[src/rtl/ifm_addr_pkg.sv]
// rtl/ifm_addr_pkg.sv - shared state encoding and sizing helpers for the IFM window address generator
package ifm_addr_pkg;

  typedef enum logic [1:0] {
    ST_IDLE,
    ST_LOAD,
    ST_RUN,
    ST_DONE
  } state_t;

  localparam int DEF_SYSTOLIC_SIZE = 16;
  localparam int KMAX              = 3;

  function automatic int addr_w(input int depth);
    return $clog2(depth);
  endfunction

endpackage

[src/rtl/ifm_win_counter.sv]
// rtl/ifm_win_counter.sv - cascaded kx/ky/c/oy/tile loop counters with per-level wrap flags
module ifm_win_counter
  import ifm_addr_pkg::*;
#(
  parameter int SYSTOLIC_SIZE = DEF_SYSTOLIC_SIZE,
  parameter int CH_W          = 11
) (
  input  logic            clk,
  input  logic            rst_n,
  input  logic            clear,
  input  logic            adv,
  input  logic [1:0]      k_m1,
  input  logic [CH_W-1:0] c_m1,
  input  logic [8:0]      oy_m1,
  input  logic [8:0]      ofm_size,
  output logic            kx_wrap,
  output logic            ky_wrap,
  output logic            c_wrap,
  output logic            oy_wrap,
  output logic            t_wrap
);

  logic [1:0]      kx_q;
  logic [1:0]      ky_q;
  logic [CH_W-1:0] c_q;
  logic [8:0]      oy_q;
  logic [15:0]     tcol_q;
  logic [15:0]     tcol_nx;

  // The tile counter holds the first output column of the tile, so no divide is needed.
  assign tcol_nx = tcol_q + 16'(SYSTOLIC_SIZE);
  assign kx_wrap = (kx_q == k_m1);
  assign ky_wrap = (ky_q == k_m1);
  assign c_wrap  = (c_q == c_m1);
  assign oy_wrap = (oy_q == oy_m1);
  assign t_wrap  = (tcol_nx >= {7'd0, ofm_size});

  always_ff @(posedge clk) begin
    if (!rst_n || clear) begin
      kx_q   <= '0;
      ky_q   <= '0;
      c_q    <= '0;
      oy_q   <= '0;
      tcol_q <= '0;
    end else if (adv) begin
      if (!kx_wrap) begin
        kx_q <= kx_q + 2'd1;
      end else begin
        kx_q <= '0;
        if (!ky_wrap) begin
          ky_q <= ky_q + 2'd1;
        end else begin
          ky_q <= '0;
          if (!c_wrap) begin
            c_q <= c_q + CH_W'(1);
          end else begin
            c_q <= '0;
            if (!oy_wrap) begin
              oy_q <= oy_q + 9'd1;
            end else begin
              oy_q   <= '0;
              tcol_q <= t_wrap ? '0 : tcol_nx;
            end
          end
        end
      end
    end
  end

endmodule

[src/rtl/ifm_window_addr_gen.sv]
// rtl/ifm_window_addr_gen.sv - streams IFM read addresses for every KxKxC window; IFM_ADDR_GEN_PAD_EN adds padded taps
module ifm_window_addr_gen
  import ifm_addr_pkg::*;
#(
  parameter int SYSTOLIC_SIZE = DEF_SYSTOLIC_SIZE,
  parameter int IFM_RAM_SIZE  = 524172,
  parameter int KMAX          = ifm_addr_pkg::KMAX,
  parameter int CH_W          = 11,
  parameter int ADDR_W        = addr_w(IFM_RAM_SIZE)
) (
  input  logic              clk,
  input  logic              rst_n,
  input  logic              start,
  output logic              busy,
  output logic              done,
  output logic [ADDR_W-1:0] ifm_addr,
  output logic              addr_valid,
  input  logic              addr_ready,
  output logic              win_last,
  input  logic [ADDR_W-1:0] base_addr,
  input  logic [8:0]        ifm_size,
  input  logic [17:0]       channel_size,
  input  logic [CH_W-1:0]   ifm_channel,
  input  logic [8:0]        ofm_size,
  input  logic [1:0]        kernel_size,
  input  logic              stride2
`ifdef IFM_ADDR_GEN_PAD_EN
  ,
  input  logic              pad_en,
  output logic              addr_pad
`endif
);

  state_t            state_q, state_d;
  logic [ADDR_W-1:0] base_q;
  logic [8:0]        ifm_q, ofm_q;
  logic [17:0]       cs_q;
  logic [CH_W-1:0]   ch_q;
  logic [1:0]        k_q, k_eff;
  logic              s2_q;
  logic [ADDR_W-1:0] tile_ptr_q, row_ptr_q, ch_ptr_q, line_ptr_q, addr_q;
  logic [ADDR_W-1:0] ifm_step, ch_step, row_step, tile_step, org;
  logic [ADDR_W-1:0] line_nx, ch_nx, row_nx, tile_nx;
  logic              kx_wrap, ky_wrap, c_wrap, oy_wrap, t_wrap;
  logic              adv, last_win, empty_layer;

  assign k_eff       = (kernel_size > 2'(KMAX)) ? 2'(KMAX) : kernel_size;
  assign ifm_step    = ADDR_W'(ifm_q);
  assign ch_step     = ADDR_W'(cs_q);
  assign row_step    = s2_q ? ADDR_W'({ifm_q, 1'b0}) : ifm_step;
  assign tile_step   = ADDR_W'(s2_q ? 2 * SYSTOLIC_SIZE : SYSTOLIC_SIZE);
  assign line_nx     = line_ptr_q + ifm_step;
  assign ch_nx       = ch_ptr_q + ch_step;
  assign row_nx      = row_ptr_q + row_step;
  assign tile_nx     = tile_ptr_q + tile_step;
  assign adv         = addr_valid && addr_ready;
  assign win_last    = addr_valid && kx_wrap && ky_wrap && c_wrap;
  assign last_win    = win_last && oy_wrap && t_wrap;
  assign empty_layer = (ofm_q == 9'd0) || (ch_q == '0) || (k_q == 2'd0);

  ifm_win_counter #(
    .SYSTOLIC_SIZE(SYSTOLIC_SIZE),
    .CH_W         (CH_W)
  ) u_cnt (
    .clk     (clk),
    .rst_n   (rst_n),
    .clear   (state_q == ST_LOAD),
    .adv     (adv),
    .k_m1    (k_q - 2'd1),
    .c_m1    (ch_q - CH_W'(1)),
    .oy_m1   (ofm_q - 9'd1),
    .ofm_size(ofm_q),
    .kx_wrap (kx_wrap),
    .ky_wrap (ky_wrap),
    .c_wrap  (c_wrap),
    .oy_wrap (oy_wrap),
    .t_wrap  (t_wrap)
  );

`ifdef IFM_ADDR_GEN_PAD_EN
  // Signed tap coordinates track the padded window so out-of-image taps can be flagged.
  logic                pad_en_q, tap_pad;
  logic signed [12:0]  prow_win_q, prow_q, pcol_tile_q, pcol_q;
  logic signed [12:0]  pad_sh, ifm_s, prow_step, ptile_step;

  assign pad_sh     = pad_en_q ? 13'sd1 : 13'sd0;
  assign ifm_s      = $signed({4'd0, ifm_q});
  assign prow_step  = s2_q ? 13'sd2 : 13'sd1;
  assign ptile_step = $signed(13'(s2_q ? 2 * SYSTOLIC_SIZE : SYSTOLIC_SIZE));
  assign tap_pad    = pad_en_q && (prow_q < 13'sd0 || prow_q >= ifm_s ||
                                   pcol_q < 13'sd0 || pcol_q >= ifm_s);
  assign org        = base_q - (pad_en_q ? ifm_step + ADDR_W'(1) : '0);
  assign ifm_addr   = tap_pad ? base_q : addr_q;
  assign addr_pad   = addr_valid && tap_pad;
`else
  assign org      = base_q;
  assign ifm_addr = addr_q;
`endif

  always_ff @(posedge clk) begin
    if (!rst_n) state_q <= ST_IDLE;
    else        state_q <= state_d;
  end

  always_comb begin
    state_d    = state_q;
    busy       = 1'b1;
    done       = 1'b0;
    addr_valid = 1'b0;
    case (state_q)
      ST_IDLE: begin
        busy = 1'b0;
        if (start) state_d = ST_LOAD;
      end
      ST_LOAD: state_d = empty_layer ? ST_DONE : ST_RUN;
      ST_RUN: begin
        addr_valid = 1'b1;
        if (adv && last_win) state_d = ST_DONE;
      end
      ST_DONE: begin
        done    = 1'b1;
        state_d = ST_IDLE;
      end
      default: state_d = ST_IDLE;
    endcase
  end

  // Each loop level owns a pointer; a wrap reloads every inner pointer from the next one out.
  always_ff @(posedge clk) begin
    if (!rst_n) begin
      base_q     <= '0;
      ifm_q      <= '0;
      ofm_q      <= '0;
      cs_q       <= '0;
      ch_q       <= '0;
      k_q        <= '0;
      s2_q       <= 1'b0;
      tile_ptr_q <= '0;
      row_ptr_q  <= '0;
      ch_ptr_q   <= '0;
      line_ptr_q <= '0;
      addr_q     <= '0;
`ifdef IFM_ADDR_GEN_PAD_EN
      pad_en_q    <= 1'b0;
      prow_win_q  <= '0;
      prow_q      <= '0;
      pcol_tile_q <= '0;
      pcol_q      <= '0;
`endif
    end else begin
      if (state_q == ST_IDLE && start) begin
        base_q <= base_addr;
        ifm_q  <= ifm_size;
        ofm_q  <= ofm_size;
        cs_q   <= channel_size;
        ch_q   <= ifm_channel;
        k_q    <= k_eff;
        s2_q   <= stride2;
`ifdef IFM_ADDR_GEN_PAD_EN
        pad_en_q <= pad_en;
`endif
      end
      if (state_q == ST_LOAD) begin
        tile_ptr_q <= org;
        row_ptr_q  <= org;
        ch_ptr_q   <= org;
        line_ptr_q <= org;
        addr_q     <= org;
`ifdef IFM_ADDR_GEN_PAD_EN
        prow_win_q  <= -pad_sh;
        prow_q      <= -pad_sh;
        pcol_tile_q <= -pad_sh;
        pcol_q      <= -pad_sh;
`endif
      end else if (adv) begin
        if (!kx_wrap) begin
          addr_q <= addr_q + ADDR_W'(1);
        end else if (!ky_wrap) begin
          line_ptr_q <= line_nx;
          addr_q     <= line_nx;
        end else if (!c_wrap) begin
          ch_ptr_q   <= ch_nx;
          line_ptr_q <= ch_nx;
          addr_q     <= ch_nx;
        end else if (!oy_wrap) begin
          row_ptr_q  <= row_nx;
          ch_ptr_q   <= row_nx;
          line_ptr_q <= row_nx;
          addr_q     <= row_nx;
        end else begin
          tile_ptr_q <= tile_nx;
          row_ptr_q  <= tile_nx;
          ch_ptr_q   <= tile_nx;
          line_ptr_q <= tile_nx;
          addr_q     <= tile_nx;
        end
`ifdef IFM_ADDR_GEN_PAD_EN
        if (!kx_wrap) begin
          pcol_q <= pcol_q + 13'sd1;
        end else begin
          pcol_q <= pcol_tile_q;
          if (!ky_wrap) begin
            prow_q <= prow_q + 13'sd1;
          end else if (!c_wrap) begin
            prow_q <= prow_win_q;
          end else if (!oy_wrap) begin
            prow_win_q <= prow_win_q + prow_step;
            prow_q     <= prow_win_q + prow_step;
          end else begin
            prow_win_q  <= -pad_sh;
            prow_q      <= -pad_sh;
            pcol_tile_q <= pcol_tile_q + ptile_step;
            pcol_q      <= pcol_tile_q + ptile_step;
          end
        end
`endif
      end
    end
  end

endmodule

[config.mk]
export PLATFORM = asap7
export DESIGN_NAME = ifm_window_addr_gen
export DESIGN_NICKNAME = d
export VERILOG_FILES = /design/src/rtl/ifm_addr_pkg.sv /design/src/rtl/ifm_win_counter.sv /design/src/rtl/ifm_window_addr_gen.sv
export SDC_FILE = /design/constraint.sdc
export NUM_CORES = 1
export LEC_CHECK = 0
export CORE_MARGIN = 2
export CORE_UTILIZATION = 60
export CORNER = BC
export DETAILED_ROUTE_END_ITERATION = 8
export DONT_BUFFER_PORTS = 1
export HOLD_SLACK_MARGIN = 3.0
export PLACE_DENSITY = 0.77
export SYNTH_ARGS = -nofsm -noshare
export SYNTH_HDL_FRONTEND = slang
export SYNTH_SLANG_ARGS = --single-unit
[constraint.sdc]
# times in ps, capacitances in fF
create_clock -name clk -period 469 [get_ports clk]
set_clock_uncertainty 15 [all_clocks]
set_input_delay 93.8 -clock clk [delete_from_list [all_inputs] [get_ports clk]]
set_output_delay 93.8 -clock clk [all_outputs]
set_load 2 [all_outputs]
==> results.cfg, run 1 <==
[sta]
fin_hold_ws_ps = 17.8
max_slew_margin_pct = -7.22
rsz0062_at_grt = no
setup_viol = 0
fin_crit_ps = 442
hold_viol_final = 0
worst_pin_slew_ps = 343
min_period_over_period_pct = 94.3
fmax_mhz = 2260
fin_tns_setup_ps = 0
drv_slew = 29

[routing]
wl_per_cell_um = 2.77
drc = 0
vias = 14579
drt_iter0_markers = 503
dr.pass1.iters = 4
drtAntennaViolNets = 0
drt-vias-per-instance = 8.66
totalWireLength_mm = 4.66

[run_status]
status = finished with violations
violations = max-slew violations

[synthesis]
syn_inst = 1609
ys_ff_latch = 195
synthesis.nets = 1686
synth_area_um2 = 199
ys.flop_type = DFFHQNx1
syn_avg_cell_area_um2 = 0.124
synthArstFlopShare_pct = 0
yosysWarnings = 1
seq_area_frac_synth_pct = 28.6
synth_cell_types = 43

[global_routing]
grt_pass1_vias = 12678
grt_pass1_wl_mm = 6.96
grt_overflow = 0
track_usage_pct = 11.2
grt_max_degree = 162

[floorplan]
dieHeight_um = 22.2
rows = 66
ios = 96
die_area_um2 = 494
core_um2 = 323
die_w_um = 22.2
initial_utilization_pct = 61.6

[final_layout]
nets = 1615
drive_above_1_share_pct = 38.9
syn_to_final_growth_pct = 2.42
fillers = 1677
antennaDiodeCount = 0

[pwr]
p_int_w = 0.00136
p_leak_nw = 140
switchingPower_w = 0.000654
peakVddDrop_uv = 3430
p_comb_share_pct = 31.3
p_seq_share_pct = 40.2
p_per_area_mw_per_mm2 = 9890
power.share.clock_pct = 28.5
power_switching_share_pct = 32.4

[clocking]
postCtsSetupBuffers = 0
clk_pin_slew_worst_paths_ps = 18
hold_buffers = 0
clock-sinks = 195
clock_latency_ps = 68
cts_root_buf = BUFx4
cts_max_level = 4
cts_tree = done
cts_buffer_depth = 2
cts-resized-gates = 0
cts_buffers = 17

[setup_path]
required_ps = 360
path_buf_inv = 1
path_cells = AND5x1, AND2x2, XNOR2x2, AND5x1, AND4x1, BUFx3, AND4x1
startpoint_type = register
slowest_delay_ps = 56
path_max_fanout = 14
crit_type = reg2out
worstPathArrival_ps = 333
crit_family = simple AND/OR/NAND/NOR gates
cp-end-kind = primary output
slowest_stage = DFFHQNx1

[placed_design]
gp_congestion = 0.623
dpl.hpwl_mm = 3.43
io_buffers = 0

[flow_run]
cap_viol_max_count = 0

[worst_hold_path]
hp-class = in2reg
-- path summary, 6_finish.rpt --
path | slack [ps] | start | endpoint | cells after the start
setup / recovery | 27 | ch_q[0] | win_last | 7
hold / removal | 18 | ifm_channel[6] | ch_q[6] | 1
setup reg to reg | 65 | ofm_q[1] | ifm_addr[18] | 10
hold reg to reg | 22 | tile_ptr_q[1] | tile_ptr_q[1] | 1
-- power groups by stage --
stage	Sequential (W)	Combinational (W)	Clock, W
2_1_floorplan	0.000796	0.000607	0
6_report	0.000811	0.000632	0.000574
3_3_place_gp	0.000831	0.000620	0
5_1_grt	0.000815	0.000653	0.000595
4_1_cts	0.000811	0.000625	0.000576
3_5_place_dp	0.000831	0.000623	0
-- placed cells by master, fill, tap and decap left out, types with 16 or more instances in the layout --
cell / instances
OAI21x1: 38
OR2x2: 52
DFFHQNx1: 195
XOR2x2: 52
AND3x1: 69
INVx1: 113
AO221x1: 33
XNOR2x2: 87
OR4x1: 17
MAJx2: 24
NAND2x1: 146
OA21x2: 99
BUFx10: 16
NOR2x1: 72
OA211x2: 122
AND2x2: 89
OR3x1: 66
AO21x1: 123
-- sequential cells by signal (all words and copies together) (netlist names), 2 cells and up --
register,count
state_q,2
ifm_addr,19
ch_ptr_q,19
line_ptr_q,19
tile_ptr_q,19
u_cnt.oy_q,9
u_cnt.kx_q,2
k_q,2
u_cnt.tcol_q,5
u_cnt.c_q,11
ifm_q,9
base_q,19
u_cnt.ky_q,2
row_ptr_q,19
ofm_q,9
cs_q,18
ch_q,11
-- logic make-up (layout without fill, tap and decap cells) --
kind of cell	after synthesis	count (layout)	synth area share [%]
simple gates	540	540	24.3
buf+inv	221	163	6.44
compound gates	485	485	27.5
fa+ha+maj	28	28	1.99
xor+xnor	140	140	11.3
flops	195	195	28.6
-- stage by stage --
| step | utilization, % | setup slack, ps | power (W) | area [um^2] | cells |
|---|---|---|---|---|---|
| detailed placement | 60.9 | 67.6 | 0.00145 | 197 | 1651 |
| global placement | 60.9 | 71.7 | 0.00145 | 197 | 1651 |
| finish | 63.1 | 26.8 | 0.00202 | 204 | 1683 |
| global route | 63.1 | 16.6 | 0.00206 | 204 | 1683 |
| floorplan | - | 96.4 | 0.00140 | 199 | 1609 |
| CTS | 63.1 | 21.7 | 0.00201 | 204 | 1683 |
-- layout make-up --
cell class	count	area (um^2)	share of cell area [%]
Timing Repair Buffer	18	1.75	0.858
Clock buffer	23	4.74	2.32
Clock inverter	9	2.35	1.15
Multi-Input combinational cell	1193	129	63.5
Inverter	113	4.94	2.42
Tap cell	132	3.85	1.89
Sequential cell	195	56.9	27.9
-- cell usage after synthesis, drive strengths merged, types with 4 or more instances --
library cell	instances	area, um^2
DFFHQN	195	56.9
NAND2	146	12.8
AO21	124	10.9
OA211	122	14.2
INV	113	4.94
BUF	108	7.89
OA21	99	10.1
AND2	89	7.79
XNOR2	88	14.1
NOR2	72	6.30
AND3	69	6.04
OR3	67	5.88
OR2	53	4.64
XOR2	52	8.34
OAI21	38	4.43
AO221	33	4.81
MAJ	24	3.15
OR4	17	1.74
AOI21	13	1.52
AND4	12	1.22
AO32	11	1.28
OA22	11	1.60
AO22	8	1.05
OR5	6	0.700
AND5	5	0.583
AOI211	5	0.875
AO222	4	0.700
FA	4	0.816
-- layer usage --
layer | track usage (%) | share of wire [%] | wire length, um | up-vias
M3 | 22.3 | 48 | 2230 | 1032
M7 | 0 | 0 | 0 | -
M1 | - | - | - | 5480
M4 | 4.06 | 13 | 598 | 115
M6 | 0 | 0 | 0 | 0
M5 | 2.40 | 2.9 | 136 | 0
M2 | 25.5 | 37 | 1700 | 7952
Note: power is estimated with default switching activity, not from simulation.
==> inputs of run 2 (changes only) <==
--- a/config.mk
+++ b/config.mk
@@ -8,6 +8,7 @@
 export CORE_MARGIN = 2
 export CORE_UTILIZATION = 60
 export CORNER = BC
+export CTS_BUF_LIST = BUFx4_ASAP7_75t_R
 export DETAILED_ROUTE_END_ITERATION = 8
 export DONT_BUFFER_PORTS = 1
 export HOLD_SLACK_MARGIN = 3.0
==> results.cfg, run 2 (same netlist as run 1, synthesis figures left out) <==
[pwr]
peakVddDrop_uv = 2810
p_seq_share_pct = 44.4
power.share.clock_pct = 20.9
p_int_w = 0.00118
p_comb_share_pct = 34.7
p_leak_nw = 137
p_per_area_mw_per_mm2 = 9030
power_switching_share_pct = 35.1
switchingPower_w = 0.000639

[setup_path]
worstPathArrival_ps = 332
reg2reg_from = ofm_q[1]
crit_type = reg2out
reg2reg_to = ifm_addr[18]
path_cells = AND5x1, AND2x2, XNOR2x2, AND5x1, AND4x1, BUFx3, AND4x1
slowest_stage = DFFHQNx1
startpoint_type = register
cp-end-kind = primary output
reg2reg_slack_ps = 60
required_ps = 360
path_buf_inv = 1
slowest_delay_ps = 58
path_max_fanout = 14
ff2ff_path_depth = 11
crit_family = simple AND/OR/NAND/NOR gates

[final_layout]
regArea_um2 = 56.9
final_cell_mix = DFFHQNx1, NAND2x1, AO21x1
multi_input_area_um2 = 129
final_cell_area_um2 = 201
drive_above_1_share_pct = 38.9
nets = 1615
layout_commonest_cell = DFFHQNx1
finalNonFillerCells = 1683
fillers = 1683
antennaDiodeCount = 0
syn_to_final_growth_pct = 1.16

[sta]
fin_crit_ps = 440
fin_tns_setup_ps = 0
min_period_over_period_pct = 93.9
max_slew_margin_pct = 1.42
fin_hold_ws_ps = 22.0
setup_viol = 0
drv_slew = 0
fmax_mhz = 2270
hold_viol_final = 0
worst_pin_slew_ps = 315
rsz0062_at_grt = no
postLayoutSetupSlackWorst_ps = 28.5

[clocking]
cts-resized-gates = 0
cts_max_level = 4
clock_latency_ps = 63
cts_buffers = 17
cts_root_buf = BUFx4
clk_pin_slew_worst_paths_ps = 26
postCtsSetupBuffers = 0
cts_tree = done
cts_buffer_depth = 2
hold_buffers = 0
clock-sinks = 195

[worst_hold_path]
min_to = ch_q[6]
hp-class = in2reg
hold_depth = 1
hold_start = ifm_channel[6]

[floorplan]
core_um2 = 323
rows = 66
dieHeight_um = 22.2
ios = 96
die_area_um2 = 494
initial_utilization_pct = 61.6
die_w_um = 22.2

[routing]
wl_per_cell_um = 2.77
vias = 14546
totalWireLength_mm = 4.67
drtAntennaViolNets = 0
dr.pass1.iters = 4
drc = 0
drt_iter0_markers = 404
drt-vias-per-instance = 8.64

[global_routing]
grt_pass1_wl_mm = 6.95
grt_max_degree = 162
grt_pass1_vias = 12624
grt_overflow = 0
track_usage_pct = 11.2

[placed_design]
dpl.hpwl_mm = 3.43
dp_slack_ps = 67.6
placed_area_um2 = 197
io_buffers = 0
dp_cells = 1651
gp_congestion = 0.623

[run_status]
status = finished, final reports clean

[flow_run]
cap_viol_max_count = 0
[run 2: cell count changes in the layout (fill, tap and decap cells not counted), sizes merged]
cell  delta
BUF      -4
INV      +4
[run 2: how the worst max path moves through the flow]
stage                    to      from  slack (ps)  cells past startpoint
5_1_grt            win_last   ch_q[0]          19                      7
4_1_cts            win_last   ch_q[0]          26                      7
2_1_floorplan  u_cnt.c_q[9]    k_q[1]          96                     13
3_5_place_dp   ifm_addr[18]      s2_q          68                     11
6_report           win_last   ch_q[0]          29                      7
3_3_place_gp   ifm_addr[18]  ofm_q[1]          72                     10
[run 2: power by group through the flow]
stage / Sequential [W] / Clock [W] / Combinational (W)
final: 0.000808 / 0.000379 / 0.000632
after global routing: 0.000813 / 0.000400 / 0.000653
after CTS: 0.000806 / 0.000380 / 0.000625
after detailed placement: 0.000831 / 0 / 0.000623
after global placement: 0.000831 / 0 / 0.000620
after floorplan: 0.000796 / 0 / 0.000607
[run 2: cell type report]
class / instances / share of cell area (%)
Clock buffer: 19 / 0.963
Multi-Input combinational cell: 1193 / 64.3
Tap cell: 132 / 1.91
Clock inverter: 13 / 1.31
Timing Repair Buffer: 18 / 0.869
Inverter: 113 / 2.45
Sequential cell: 195 / 28.2
[run 2: metrics by stage]
stage               total power [W]  utilization [%]
floorplan                   0.00140                -
global placement            0.00145             60.9
detailed placement          0.00145             60.9
CTS                         0.00181             62.3
global route                0.00187             62.3
finish                      0.00182             62.3
[run 2: routing by layer]
layer  routed length, um  part of all wire (%)  vias up  global-route usage, %
M7                     0                     0        -                      0
M6                     0                     0        0                      0
M5                   131                   2.8        0                   2.27
M4                   619                    13      103                   4.23
M3                  2220                    48     1070                   22.2
M2                  1690                    36     7894                   25.5
M1                     -                     -     5479                      -
